File: config.mk
export PLATFORM = ihp-sg13g2
export DESIGN_NAME = fsm_div_master
export DESIGN_NICKNAME = d
export VERILOG_FILES = /design/src/rtl/fsm_div_master.sv
export SDC_FILE = /design/constraint.sdc
export NUM_CORES = 1
export LEC_CHECK = 0
export ABC_AREA = 1
export BUFFER_PORTS_ARGS = -buffer_cell sg13g2_buf_2
export CORE_MARGIN = 24
export CORE_UTILIZATION = 27
export CTS_CLUSTER_SIZE = 7
export DETAILED_ROUTE_END_ITERATION = 8
export PLACE_DENSITY = 0.56
export SLEW_MARGIN = 10
export SYNTH_ARGS = -nofsm -noshare
export SYNTH_HDL_FRONTEND = slang
export SYNTH_SLANG_ARGS = --single-unit
File: constraint.sdc
create_clock -name clk -period 1.3 [get_ports clk]
set_input_delay 0.26 -clock clk [delete_from_list [all_inputs] [get_ports clk]]
set_output_delay 0.26 -clock clk [all_outputs]
set_load 0.005 [all_outputs]
File: src/rtl/fsm_div_master.sv
// fsm_div_master: sends a dividend/divisor pair to the serial divider and returns its quotient.
// The result or a timeout is reported with a one-cycle done pulse.
module fsm_div_master #(
  parameter int TIMEOUT = 8
) (
  input  logic       clk,
  input  logic       reset,
  input  logic       start,
  input  logic [3:0] a_in,
  input  logic [3:0] b_in,
  output logic       busy,
  output logic       done,
  output logic [3:0] q_out,
  output logic       err_div,
  output logic       err_timeout,
  output logic       dv_valid,
  output logic [3:0] dv_data,
  input  logic       rs_valid,
  input  logic [3:0] rs_data,
  input  logic       rs_error
);
  typedef enum logic [2:0] {SYNC, IDLE, SEND_A, SEND_B, WAIT, DONE} state_t;
  localparam logic [7:0] LIMIT = 8'(TIMEOUT);
  state_t     r_state;
  logic [7:0] r_cnt;
  logic [3:0] r_b;
  // WAIT spans TIMEOUT+1 cycles, so the limit is reached when cnt equals TIMEOUT
  always_ff @(posedge clk or negedge reset) begin
    if (!reset) begin
      r_state     <= SYNC;
      r_cnt       <= '0;
      r_b         <= '0;
      busy        <= 1'b0;
      done        <= 1'b0;
      q_out       <= '0;
      err_div     <= 1'b0;
      err_timeout <= 1'b0;
      dv_valid    <= 1'b0;
      dv_data     <= '0;
    end else begin
      done     <= 1'b0;
      dv_valid <= 1'b0;
      dv_data  <= '0;
      case (r_state)
        SYNC:
          if (r_cnt == 8'd2) begin
            r_state <= IDLE;
            r_cnt   <= '0;
            busy    <= 1'b0;
          end else begin
            r_cnt <= r_cnt + 8'd1;
            busy  <= 1'b1;
          end
        IDLE:
          if (start) begin
            r_b      <= b_in;
            dv_valid <= 1'b1;
            dv_data  <= a_in;
            busy     <= 1'b1;
            r_state  <= SEND_A;
          end
        SEND_A: begin
          dv_valid <= 1'b1;
          dv_data  <= r_b;
          r_state  <= SEND_B;
        end
        SEND_B: begin
          r_cnt   <= '0;
          r_state <= WAIT;
        end
        WAIT:
          if (rs_valid) begin
            q_out       <= rs_data;
            err_div     <= rs_error;
            err_timeout <= 1'b0;
            done        <= 1'b1;
            r_state     <= DONE;
          end else if (r_cnt == LIMIT) begin
            err_div     <= 1'b0;
            err_timeout <= 1'b1;
            done        <= 1'b1;
            r_state     <= DONE;
          end else begin
            r_cnt <= r_cnt + 8'd1;
          end
        DONE: begin
          busy    <= 1'b0;
          r_state <= IDLE;
        end
        default: r_state <= SYNC;
      endcase
    end
  end
endmodule

== After elaboration in Yosys (flattened, before gate mapping) ==
Cells that the tools add are included.
W data, S select, Z words.

* Flip-flop bits (word level): 28
* Bits in latches: 0
* Bits in writable memories: 0
* Memory bits (read-only): 0
* Bits of input ports: 17
* Output and inout bits: 13
* Logic and storage cells: 56
* Memories kept: 0

* Add/sub/neg operators: 1
* Multipliers: 0
* Div/mod/pow operators: 0
* Order comparisons: 0
* Equality and inequality tests: 12
* Shifts and indexed selects: 0
* Multiplexer cells: 23
* Bitwise operators: 0
* Reduce and logical (&&, ||, !) cells: 10

{| class="wikitable"
|+ Operator list
! operator !! count
|-
| $mux W8 || 3
|-
| $pmux W8 S3 || 1
|-
| $pmux W3 S6 || 1
|-
| $mux W3 || 4
|-
| $mux W1 || 10
|-
| $add A8 B1 Y8 const B || 1
|-
| $eq A8 B2 Y1 const B || 1
|-
| $eq A8 B4 Y1 const B || 1
|-
| $ne A2 B2 Y1 const B || 4
|-
| $pmux W4 S2 || 1
|-
| $reduce_and A2 Y1 || 4
|-
| $eq A3 B2 Y1 const B || 2
|-
| $eq A3 B3 Y1 const B || 2
|-
| $reduce_and A3 Y1 || 2
|-
| $reduce_bool A3 Y1 || 2
|-
| $mux W4 || 1
|-
| $eq A3 B1 Y1 const B || 1
|-
| $logic_not A3 Y1 || 1
|-
| $ne A3 B3 Y1 const B || 1
|-
| $pmux W1 S3 || 1
|-
| $pmux W1 S2 || 1
|-
| $reduce_bool A2 Y1 || 1
|}

== Longest topological paths before layout ==
Gate-level depths: netlist (run 1).

* Word-level depth: 4
* Depth in mapped cells: 11
* Gate-level depth less buffers: 10

== Worst setup path before layout (run 1) ==
No wires, ideal clock.

* Path type: reg-to-reg
* From: register r_state[0]
* To: register r_cnt[7]
* Setup time: 0.118 ns
* Arrival time: 0.827 ns
* Required time: 1.182 ns
* Slack: 0.355 ns
* Stages on the path, launching flop included: 10
* Buffers on the path: 1
* Period minus slack after synthesis: 0.945 ns
* Cell sequence: dfrbpq_1 > inv_4 > nor2_2 > nand2_2 > nand2b_2 > nor2b_2 > buf_8 > nand3_1 > nand2_1 > nor2b_2

* Word-level cells in the longest chain between the ends: 3
* Elaborated cells on any way between the ends: 8
* Those cells by class: eq/ne: 4; mux: 1; reduce/logical: 3

{| class="wikitable"
|+ Ends and longest elaborated chain
! item !! RTL line !! text
|-
| start: declaration || 24 || <nowiki>state_t r_state;</nowiki>
|-
| start signal: assignment || 30 || <nowiki>r_state <= SYNC;</nowiki>
|-
| start signal: assignment || 47 || <nowiki>r_state <= IDLE;</nowiki>
|-
| start signal: assignment || 60 || <nowiki>r_state <= SEND_A;</nowiki>
|-
| $eq A3 B3 Y1 (tied with other cells) || 44 || <nowiki>case (r_state)</nowiki>
|-
| $ne A2 B2 Y1 (no source line) or $reduce_bool A3 Y1 (tied branches) || n/a ||
|-
| $reduce_and A3 Y1 (no source line) || n/a ||
|-
| end signal: assignment || 51 || <nowiki>r_cnt <= r_cnt + 8'd1;</nowiki>
|-
| end signal: assignment || 84 || <nowiki>r_cnt <= r_cnt + 8'd1;</nowiki>
|-
| end: declaration || 25 || <nowiki>logic [7:0] r_cnt;</nowiki>
|}

Several ways; a longest one is shown, not always the timed one.
A chain may end at the register's enable or synchronous reset.

== Final worst setup path (run 1) ==
* From: register r_cnt[0]
* To: register r_cnt[4]

* Word-level cells in the longest chain between the ends: 4
* Elaborated cells on any way between the ends: 9
* Those cells by class: add/sub: 1; eq/ne: 3; mux: 4; reduce/logical: 1

{| class="wikitable"
|+ Ends and longest elaborated chain
! item !! RTL line !! text
|-
| $add A8 B1 Y8 || 51, 84 ||
|-
| $mux W8 || 78 || <nowiki>end else if (r_cnt == LIMIT) begin</nowiki>
|-
| $mux W8 || 72 || <nowiki>if (rs_valid) begin</nowiki>
|-
| $pmux W8 S3 || 44 ||
|}

Several ways; a longest one is shown, not always the timed one. The select of a mux whose other input is x is not followed.

==> results list, run 1 <==
- In this design, the largest share of critical-path delay is due to simple AND/OR/NAND/NOR gates.
* Status: complete, no violations
* Wire length on Metal4: roughly 16 microns
* Number of DRC violations after detailed-routing iteration 0: 45
* Most common library cell in the layout ignoring fill and taps: sg13g2_buf_2
- Relative contribution of sequential cells to total power: between 60% and 70%
* Metal4 global-route usage: 0%
- The clock network burns 10.9% of the power.
- Pin count of the biggest net entering global routing: 9
- Cells resized by post-CTS repair: 0
- After clock tree synthesis, the flow added hold-fix buffers numbering 0.
- Type of element launching the critical path: flip-flop
- The total count of max-transition violations in the final report came to 0.
- Clk Latency, worst-skew pair: 0.19 ns
- Overall power: roughly 0.0029 W
- Setup repair after global routing left no endpoint under its margin.
- In the final timing run, aggregate negative setup slack is 0 ns.
- CP Capture Type: flip-flop
- Global routing used between 2 and 3% of the available tracks across all layers.
* Sw frac: 25.0%
- In this run the vertical extent of the chip is about 140 microns.
- Worst path slowest cell: sg13g2_dfrbpq_1
- In this run the clock root is driven by a sg13g2_buf_4.
- Critical Setup Path Class: reg -> reg
* Wire length of the first global-routing pass: around 6.3 mm
- Required time worst endpoint: ~1.4 ns
- Net Switching: ~0.00072 W
- Antenna violations before repair: 0
- Synthesis produced between 100 and 150 cells.
- The number of hold violations in the final report is 0.
* Number of global-route vias before repair: ~1,100
* Max Cap Viol: 0
- Pre-CTS setup slack: around 0.20 ns
* TritonCTS sink count: 28
- IO Pins: 30
- Worst-Margin Slew: roughly 0.26 ns
- H-tree lvl count: 2
* Fmax: approximately 0.93 GHz
* Final setup violation count: 0
- Dividing the detail-routed wire length by the instance count gives ~21 microns.
- The detailed router put a total of approximately 2.3 mm of wire on Metal2.
- NumNets Final: between 200 and 250
- P_leak: 364 nW
- The area growth from synthesis to layout is 16.1%.
- Post-Synthesis Mean Instance Area: between 15 and 20 sq um
* Number of max-fanout violations in the final report: 0
* Tapcells inserted: 0
- Number of setup buffers added after CTS: 0
- Yosys Warn Count: 1
* Fillcell total: 592
* Clock period minus worst slack: between 1 and 1.5 ns
- Total grt overflow: 0
- The initial utilization of the core area, before any placement, comes to 28.1%.
- Final standard cell utilization of the core: roughly a third
- Core Area: about 8500 sq um
- In the detailed route, the total length drawn on Metal3 is about 1.6 mm.
- When the netlist entered floorplanning its net count stood at 160.
- Cell-by-cell trace of the critical path: nor2_2 > nand2_1 > nor2_1 > nor2b_1 > nor2b_2 > nor2b_2 > buf_8 > inv_4 > o21ai_1 > nor2_1
* Seq/Total Area, Yosys: between 50% and 60%
- The pre-antenna-repair detailed-routing pass consisted of 4 iterations.
- At the end of routability-driven placement, the weighted congestion stood at 0.506.
- Skew final: approximately 0.0044 ns
* TritonCTS clock tree: done
- Synthesis inferred 28 register bits.
- Setup WS post-layout: around 0.22 ns
- Counting along the longest clock path gives a buffer depth of 2.
- In the final layout, the share of cells above drive strength 1 is between 20% and 30%.
* Post-route DRC violation count: 0
- The floorplan has 24 rows.
* Internal power summed over all cells: around 0.0021 W
* Drt total wl: a little under 4 mm
- Die Outline Area: slightly above 20,000 sq um
- Data arrival at the endpoint of the critical path: 1.16 ns
* Detailed-route via count: approximately 990
- Measured along the x axis, the die boundary spans about 140 microns.
* Post-synthesis cell type count: 19
* Highest cell delay on the worst timing path: 0.24 ns
- Detailed placement finished with a half-perimeter wire length of approximately 3.3 mm.
- ANT nets after route: 0
- In this run the tool buffered the top-level ports with 29 buffer cells.
- Power density over the cells: between 1000 and 1500 nW/um^2
- Kind of path behind the tightest hold check: in -> reg
* Ratio of routed vias to standard cells: 5.40
- Number of buffers inserted during clock tree synthesis: 5
* Global routing usage on Metal2: just over 7%
* Max_slew headroom: about nine tenths
- The final critical path takes up 82.8% of the cycle.
* Maximum vdd ir drop: approximately 5700 uV
* Netlist area before placement: ~2400 sq um
- After clock tree synthesis, the clock-pin slew on the worst setup and hold paths is 0.05 ns.
- Metal3 usage in global routing: ~4.4%
* Buffer and inverter count on the worst path: 2
- Busiest grt layer: Metal2
- Of all nets on the critical path, the largest fanout is 7.
- Proportion of power drawn by combinational gates: around 28%
* Most frequent cells in the layout: sg13g2_buf_2, sg13g2_dfrbpq_1, sg13g2_nand2_1, sg13g2_o21ai_1, sg13g2_inv_1
- # diodes: 0
-- flip-flops by register name (all words and copies together) (netlist names) --
signal and cells:
r_cnt 8, dv_data 4, q_out 4, r_b 4, r_state 3, busy 1
done 1, dv_valid 1, err_div 1, err_timeout 1
-- worst paths after layout --
path / startpoint / to / slack, ns / cells past startpoint
worst max-delay path: r_cnt[0] / r_cnt[4] / 0.22 / 10
worst min-delay path: rs_valid / err_timeout / 0.22 / 2
worst min register to register: err_timeout / err_timeout / 0.29 / 2
max in group asynchronous: reset / q_out[3] / 0.75 / 2
worst max register to register: r_cnt[0] / r_cnt[4] / 0.22 / 10
min in group asynchronous: reset / q_out[2] / 0.29 / 1
-- Yosys cell counts --
cell type	count	area, sq um
sg13g2_dfrbpq_1	28	1370
sg13g2_a21oi_1	13	118
sg13g2_nand2_2	4	43.5
sg13g2_and2_1	1	9.07
sg13g2_o21ai_1	16	145
sg13g2_buf_2	1	9.07
sg13g2_nor2_1	13	94.3
sg13g2_nand2b_2	2	29.0
sg13g2_nand2b_1	2	18.1
sg13g2_nand3_1	4	36.3
sg13g2_nor2b_2	3	38.1
sg13g2_nor2b_1	2	18.1
sg13g2_inv_1	14	76.2
sg13g2_nand2_1	25	181
sg13g2_mux2_1	4	72.6
sg13g2_inv_2	3	21.8
sg13g2_inv_4	2	21.8
sg13g2_nor2_2	5	54.4
sg13g2_buf_8	1	23.6
-- stage by stage --
stage | instance area (sq um) | std cells | hold WS (ns)
floorplan | 2380 | 143 | 0.272
global placement | 2690 | 179 | 0.283
detailed placement | 2690 | 179 | 0.280
CTS | 2770 | 184 | 0.214
global route | 2770 | 184 | 0.211
finish | 2770 | 184 | 0.222
-- power by group through the flow --
stage,combinational [W],sequential (W),clock [W]
2_1_floorplan,0.000551,0.00175,0
3_3_place_gp,0.000821,0.00177,0
3_5_place_dp,0.000816,0.00177,0
4_1_cts,0.000820,0.00176,0.000328
5_1_grt,0.000926,0.00178,0.000358
6_report,0.000801,0.00175,0.000313
-- logic make-up (layout without fill, tap and decap cells) --
| logic type | after synthesis | in the layout | share of synthesized area (%) |
|---|---|---|---|
| muxes | 4 | 4 | 3.05 |
| buffers and inverters | 21 | 62 | 6.40 |
| and+or+nand+nor | 61 | 61 | 21.9 |
| DFF | 28 | 28 | 57.6 |
| AOI/OAI and AO/OA | 29 | 29 | 11.0 |
-- per-layer routing --
metal | vias up | share of wire (%)
Metal5 | - | 0
Metal4 | 0 | 0.41
Metal3 | 4 | 42
Metal2 | 429 | 58
Metal1 | 560 | -
-- final cells by class --
cell class                 instances  area (sq um)  share of cell area (%)
multi-input combinational         94           858                    31.0
clock buffer                       5          72.6                    2.62
inverter                          19           120                    4.33
timing repair buffer              38           345                    12.5
sequential                        28          1370                    49.6
-- worst register-to-register path, stage delays in order (launching register included) --
cell             delay, ns
sg13g2_dfrbpq_1       0.24
sg13g2_nor2_2         0.07
sg13g2_nand2_1        0.04
sg13g2_nor2_1         0.04
sg13g2_nor2b_1        0.10
sg13g2_nor2b_2        0.06
sg13g2_nor2b_2        0.15
sg13g2_buf_8          0.13
sg13g2_inv_4          0.02
sg13g2_o21ai_1        0.08
sg13g2_nor2_1         0.04
No activity file was read; power rests on OpenSTA's default activity.
==> run 2, diff against run 1 <==
Settings changed: PLACE_DENSITY 0.56 to 0.58.
Clock period 1.3 ns to 0.9 ns, I/O delays scaled along.
==> run 2 against run 1 <==
Compared with the run above:
- the flow now finishes with violations (negative setup slack)
- highest routed layer unchanged
- cell count rose by 26%
- largest cell class unchanged
- die area did not move
- setup slack got worse by 0.30 ns
==> results list, run 2 (same netlist as run 1, synthesis figures left out) <==
- The detailed router finished its first iteration with 43 violations.
- Counting instances, the worst hold path has a depth of 3.
- P_leak: 341 nW
- The register with the most flip-flops in the layout has 8 of them.
- The routed design uses 1.78 mm of Metal3 wire.
- Power density over the cells: between 1000 and 1500 nW/um^2
- TritonCTS built the clock tree.
- For the worst flop-to-flop path, the logic depth is 9.
- Fraction of layout cells with a size suffix above 1: 37.5%
* Max Cap Viol: 0
* Routed WL per cell: slightly below 20 microns
- In the final routing, the length of wire on Metal2 measures ~2.7 mm.
* DRT Pass-1 Iters: 4
- Setup WS post-layout: -0.0747 ns
- Required time worst endpoint: slightly below 1 ns
- Tapcells inserted: 0
- Critical Setup Path Class: reg -> reg
- After clock tree synthesis, the flow added hold-fix buffers numbering 0.
- Weighted congestion reported at the end of routability-driven placement: 0.506
- Type of element launching the critical path: flip-flop
- The initial antenna violation count came to 0.
* All-layer global routing usage: 3.06%
* Sum of negative setup slack: -0.434 ns
* Overall power: between 0.004 and 0.005 W
- The net count of the finished layout is roughly 250.
- Clock latency on the worst-skew pair, taken at its later pin, is roughly 0.19 ns.
- Post-route DRC violation count: 0
* Unrepaired setup endpoints after global routing: true
* Sw frac: between 20% and 30%
- The die covers about 20,000 sq um.
- Core Area: about 8500 sq um
- The filler cells instantiated in the layout total 560.
- Number of max-fanout violations in the final report: 0
- Failing checks: negative setup slack
- Summed over all nets, wire length on Metal4 after detailed routing comes to 21 microns.
- Total of buffers placed on input and output ports: 29
- The share of total power dissipated in combinational logic is 34.9%.
* Fmax: 1.03 GHz
- # diodes: 0
* Setup slack of the most critical reg-to-reg path: -0.07 ns
* Initial core utilization: between 20% and 30%
- In the layout the commonest cells are sg13g2_buf_1, sg13g2_buf_2, sg13g2_dfrbpq_1, sg13g2_nand2_1, sg13g2_o21ai_1.
- Detailed placement finished with a half-perimeter wire length of 3.55 mm.
* DIE HEIGHT: approximately 140 microns
* Total grt overflow: 0
* IO Pins: 30
- Maximum fanout count along the critical path: 6
- Clock-pin slew was measured on the worst setup and hold paths at roughly 0.050 ns.
- Detailed-route via count: around 1,100
- Measured against its own limit, the worst slew margin works out to between 90% and 100%.
- The via count of the first global-routing pass is roughly 1,200.
- r_cnt holds more flip-flops than any other register.
- Clock period minus worst slack: 0.975 ns
- In this run the remaining antenna-violating nets after routing total 0.
- The die is ~140 microns wide.
* Wire length of the first global-routing pass: between 6 and 7 mm
* Kind of path behind the tightest hold check: in -> reg
* Drt total wl: 4.47 mm
* Status: complete, but fails checks
- Leaving out fill and tap cells, the most frequent cell in the layout is sg13g2_buf_1.
* Row Count: 24
- CTS Root Cell: sg13g2_buf_4
* Data arrival at the endpoint of the critical path: 1.06 ns
* Internal power summed over all cells: 0.00343 W
- CP Capture Type: flip-flop
- Skew final: just over 0.005 ns
- The share of total power dissipated in sequential elements is 54.3%.
- In the final layout, flip-flops and latches occupy 1380 sq um.
- Final setup violation count: 9
- Number of buffers between clock root and the deepest sink: 2
- Multi-input combinational cell area: roughly 900 sq um
* Count of endpoints failing hold in the final timing report: 0
- Net Switching: 0.00123 W
* Final clock period utilization by the worst path: 108%
- In this run, CTS created clock tree buffers numbering 5.
- Maximum vdd ir drop: approximately 7500 uV
- Share of total power in the clock network: a little over a tenth
- Entering global routing, the biggest net connects 9 pins.
* Ratio of routed vias to standard cells: roughly 4.9
- Relative to the synthesized area, the layout overhead comes to 35.8%.
- At the pin with the least slew margin, the transition time is roughly 0.19 ns.
- TritonCTS sink count: 28
- The total count of max-transition violations in the final report is 0.
* H-tree lvl count: 2
* Max layer used: Metal4
-- run 2: cell count changes in the layout (fill, tap and decap cells not counted), moves of 5 or more --
cell	change
sg13g2_nor2_1	-7
sg13g2_buf_2	+8
sg13g2_nor2_2	+7
sg13g2_nand2_1	-5
sg13g2_buf_1	+37
sg13g2_dfrbpq_1	-5
sg13g2_nand2_2	+5
sg13g2_dfrbpq_2	+5
-- run 2: stage by stage --
| stage | instance area, sq um | utilization, % | setup slack (ns) | instances | hold WS, ns |
|---|---|---|---|---|---|
| 5_1_grt | 3240 | 38.1 | -0.155 | 232 | 0.138 |
| 3_5_place_dp | 2970 | 35.0 | -0.0769 | 216 | 0.283 |
| 6_report | 3240 | 38.1 | -0.0747 | 232 | 0.148 |
| 3_3_place_gp | 2970 | 35.0 | -0.0517 | 216 | 0.278 |
| 4_1_cts | 3130 | 36.8 | -0.0612 | 229 | 0.142 |
| 2_1_floorplan | 2390 | - | -0.0143 | 143 | 0.261 |
-- run 2: final timing paths --
path | start | end
setup reg to reg | r_state[0] | r_cnt[4]
setup / recovery | r_state[0] | r_cnt[4]
hold / removal | b_in[1] | r_b[1]
min in group asynchronous | reset | r_cnt[7]
max in group asynchronous | reset | err_div
hold reg to reg | err_timeout | err_timeout
-- run 2: layer usage --
metal	global-route usage [%]	up-vias
Metal1	-	655
Metal5	0	-
Metal4	0	0
Metal3	4.65	6
Metal2	7.96	474
-- run 2: final cells by class --
cell class              count  area share, %
repair buffers             83           22.2
clock buffers               8           2.92
flip-flops and latches     28           42.7
multi-input cells          94           28.5
inverters                  19           3.76
-- run 2: what timing repair did --
action                                 4_1_cts  5_1_grt
gates cloned                                 0        0
setup buffers                                5        4
pin swaps                                    4        3
endpoints found under the hold margin        0        0
resized for setup                            8       19
setup endpoints to repair                   16       25
-- run 2: worst max-delay path, stage by stage (launching register included) --
cell	delay (ns)
sg13g2_dfrbpq_2	0.22
sg13g2_inv_4	0.03
sg13g2_nor2_2	0.08
sg13g2_nand2_2	0.07
sg13g2_nand2b_2	0.04
sg13g2_nor2b_2	0.14
sg13g2_buf_4	0.14
sg13g2_inv_4	0.03
sg13g2_o21ai_1	0.08
sg13g2_nor2_1	0.04
-- run 2: power by group through the flow --
stage	Clock [W]	Combinational, W	Sequential, W
CTS	0.000521	0.00148	0.00253
global placement	0	0.00141	0.00254
finish	0.000501	0.00162	0.00253
floorplan	0	0.000796	0.00254
detailed placement	0	0.00145	0.00254
global route	0.000560	0.00182	0.00256
==> run 3, diff against run 2 <==
Settings changed: ABC_AREA 1 to not set, ABC_CLOCK_PERIOD_IN_PS set to 900.
==> run 3 against run 2 <==
Compared with the run above:
- the flow still finishes with violations (negative setup slack)
- combinational power rose by 8%
- clock power about the same
- synthesized cell count down 12%
- register-to-register slack worse by 0.10 ns
- setup slack worse by 0.10 ns
- critical path depth is 2 lower
==> results list, run 3 <==
- R2R Path Start: r_cnt[4]
- Kind of path behind the tightest hold check: in -> reg
- Post-synthesis cell type count: 28
* Setup WS post-layout: -0.177 ns
* Number of max-fanout violations in the final report: 0
- Cell with the most instances after synthesis: sg13g2_dfrbpq_1
- IO Pins: 30
- Pin count of the biggest net entering global routing: 9
- The initial utilization of the core area, before any placement, comes to between 20 and 30%.
* Data arrival at the endpoint of the critical path: about 1.2 ns
- Nets in the synthesized netlist: around 140
* CTS Root Cell: sg13g2_buf_4
- Post-Synthesis Mean Instance Area: approximately 19 sq um
* Yosys Warn Count: 1
* DIE HEIGHT: between 100 and 150 microns
* Max FFs per register: 8
* Fraction of layout cells with a size suffix above 1: ~33%
* Post-route standard cell area excluding fillers: 3190 sq um
- TritonCTS sink count: 28
- The worst setup path is launched from a flip-flop.
* Netlist area before placement: approximately 2400 sq um
- Wire segments on Metal3 add up to a little over 2 mm in the final route.
- In the routed design, unresolved DRC markers number 0.
* Count of endpoints failing hold in the final timing report: 0
* Cell accounting for the most synthesized area: sg13g2_dfrbpq_1
- Counting cells, the worst reg-to-reg path comes to 7.
* Start point of the critical path: r_cnt[4]
- Dpl hpwl: around 3.6 mm
- No sink is reached through more buffers than the 2 on the longest clock path.
- Prior to clock tree synthesis, the placed netlist has a worst setup slack of -0.149 ns.
- The sequential cells in the finished layout cover a total of approximately 1400 sq um.
* Area added between synthesis and finish: 34.5%
* Most frequent cells in the layout: sg13g2_buf_1, sg13g2_buf_2, sg13g2_dfrbpq_1, sg13g2_nor2_1
* Maximum fanout count along the critical path: 3
* Final clock period utilization by the worst path: 120%
- Synthesis-stage register bit count: 28
* Number of standard cells after synthesis: 126
- Routed WL per cell: about 23 microns
- Final setup violation count: 21
* Hold-fix buffers at CTS: 0
* Tapcells inserted: 0
- CTS built an H-tree with a depth of 2.
- Antenna violations before repair: 0
- The worst register-to-register path has a setup slack of -0.18 ns.
* ANT nets after route: 0
* Clock period minus worst slack: 1.08 ns
* Detailed-route via count: 1,130
- Weighted congestion reported at the end of routability-driven placement: about 0.54
- Core Area: roughly 8500 sq um
* All-layer global routing usage: between 3 and 4%
- The final reports fail on negative setup slack.
- TritonCTS built the clock tree.
- Total of buffers placed on input and output ports: 29
- CP Capture Type: flip-flop
* Drt total wl: ~4.7 mm
- The later pin in the worst-skew pair is clocked with a latency of about 0.2 ns.
* Row Count: 24
- The total count of max-transition violations in the final report was 0.
- Register with the highest flop count: r_cnt
* Clk pin slew, worst setup/hold paths: approximately 0.05 ns
* Die Outline Area: just over 20,000 sq um
- Worst-Margin Slew: about 0.20 ns
* Multi-input combinational cell area: ~980 sq um
* Ratio of routed vias to standard cells: 5.49
- Max_slew headroom: between 90% and 100%
- In this run the biggest area consumer among cell types represents between 50% and 60% of the synthesized area.
* Max Cap Viol: 0
- Summed over all cells, the static leakage comes to about 350 nW.
* Status: complete, but fails checks
- Number of DRC violations after detailed-routing iteration 0: 48
* Top FF cell, synth: sg13g2_dfrbpq_1
* Top cells by count, synth: sg13g2_dfrbpq_1, sg13g2_nor2_1, sg13g2_inv_1, sg13g2_o21ai_1
- Unrepaired setup endpoints after global routing: true
- Required time worst endpoint: just under 1 ns
* Power density over the cells: 1500 nW/um^2
- Final standard cell utilization of the core: 37.6%
- Fillcell total: around 560
- The worst-case IR drop observed on VDD is 14,900 uV.
- At the end of the flow, the number of nets in the layout was between 200 and 250.
- Fmax: a little over 0.9 GHz
* Total grt overflow: 0
* Wire length of the first global-routing pass: 7.10 mm
- Number of buffers inserted during clock tree synthesis: 5
- Critical Setup Path Class: reg -> reg
- Sequential elements use ~58% of the synthesized area.
- The die is between 100 and 150 microns wide.
* Number of global-route vias before repair: about 1,200
- Wire length the detailed router placed on Metal2: 2.64 mm
- Post-place instance area: about 2900 sq um
- Top cells by area, synth: sg13g2_dfrbpq_1, sg13g2_mux2_1, sg13g2_nor2_1, sg13g2_o21ai_1, sg13g2_a21oi_1
* # diodes: 0
* Critical R2R Capture: r_cnt[6]
* DRT Pass-1 Iters: 4
- Wire length on Metal4: between 30 and 40 microns
* Critical path capture point: r_cnt[6]
* Skew final: 0.00324 ns
[run 3: through the flow]
stage | power (W) | hold slack, ns | setup TNS [ns] | std cells
6_report | 0.00479 | 0.153 | -1.87 | 206
5_1_grt | 0.00509 | 0.146 | -3.31 | 206
4_1_cts | 0.00472 | 0.146 | -1.57 | 201
3_5_place_dp | 0.00410 | 0.276 | -1.53 | 189
3_3_place_gp | 0.00409 | 0.274 | -1.55 | 189
2_1_floorplan | 0.00342 | 0.252 | -0.587 | 126
[run 3: how the worst min path moves through the flow]
| stage | from | endpoint | slack, ns | depth (start not counted) |
|---|---|---|---|---|
| global route | b_in[1] | r_b[1] | 0.15 | 2 |
| finish | rs_error | err_div | 0.15 | 3 |
| CTS | rs_error | err_div | 0.15 | 3 |
| detailed placement | err_timeout | err_timeout | 0.28 | 2 |
| global placement | err_timeout | err_timeout | 0.27 | 2 |
| floorplan | rs_valid | err_timeout | 0.25 | 1 |
[run 3: critical path: stages, from the launching register on]
cell,delay [ns]
sg13g2_dfrbpq_2,0.20
sg13g2_nand4_1,0.14
sg13g2_buf_1,0.10
sg13g2_nor4_2,0.15
sg13g2_o21ai_1,0.13
sg13g2_buf_1,0.10
sg13g2_xnor2_1,0.09
sg13g2_nor2_1,0.05
[run 3: final cells by class]
class / count / area share [%]
Inverter: 9 / 1.53
Sequential cell: 28 / 43.2
Timing Repair Buffer: 75 / 21.6
Clock buffer: 8 / 2.95
Multi-Input combinational cell: 86 / 30.7
[run 3: routing by layer]
metal	track usage (%)	vias to the layer above	share of wire, %
Metal3	5.34	10	43
Metal1	-	623	-
Metal4	0	0	0.75
Metal2	8.05	497	56
Metal5	0	-	0
[run 3: where the power goes]
part           internal, W  switching [W]
logic             0.000930       0.000816
clock network     0.000243       0.000256
registers          0.00238       0.000169
[run 3: kinds of logic after synthesis]
family | count (synthesis) | share of synthesized area (%)
multiplexers | 8 | 6.11
AO/OA/AOI/OAI | 25 | 10.5
XOR/XNOR | 3 | 1.83
buffers and inverters | 12 | 3.97
AND/OR/NAND/NOR | 50 | 19.8
flip-flops | 28 | 57.8
[run 3: what timing repair did]
item,4_1_cts,5_1_grt
gates resized for setup,11,9
setup buffers,4,5
hold endpoints to repair,0,0
pin swaps,15,16
endpoints found under the setup margin,27,28
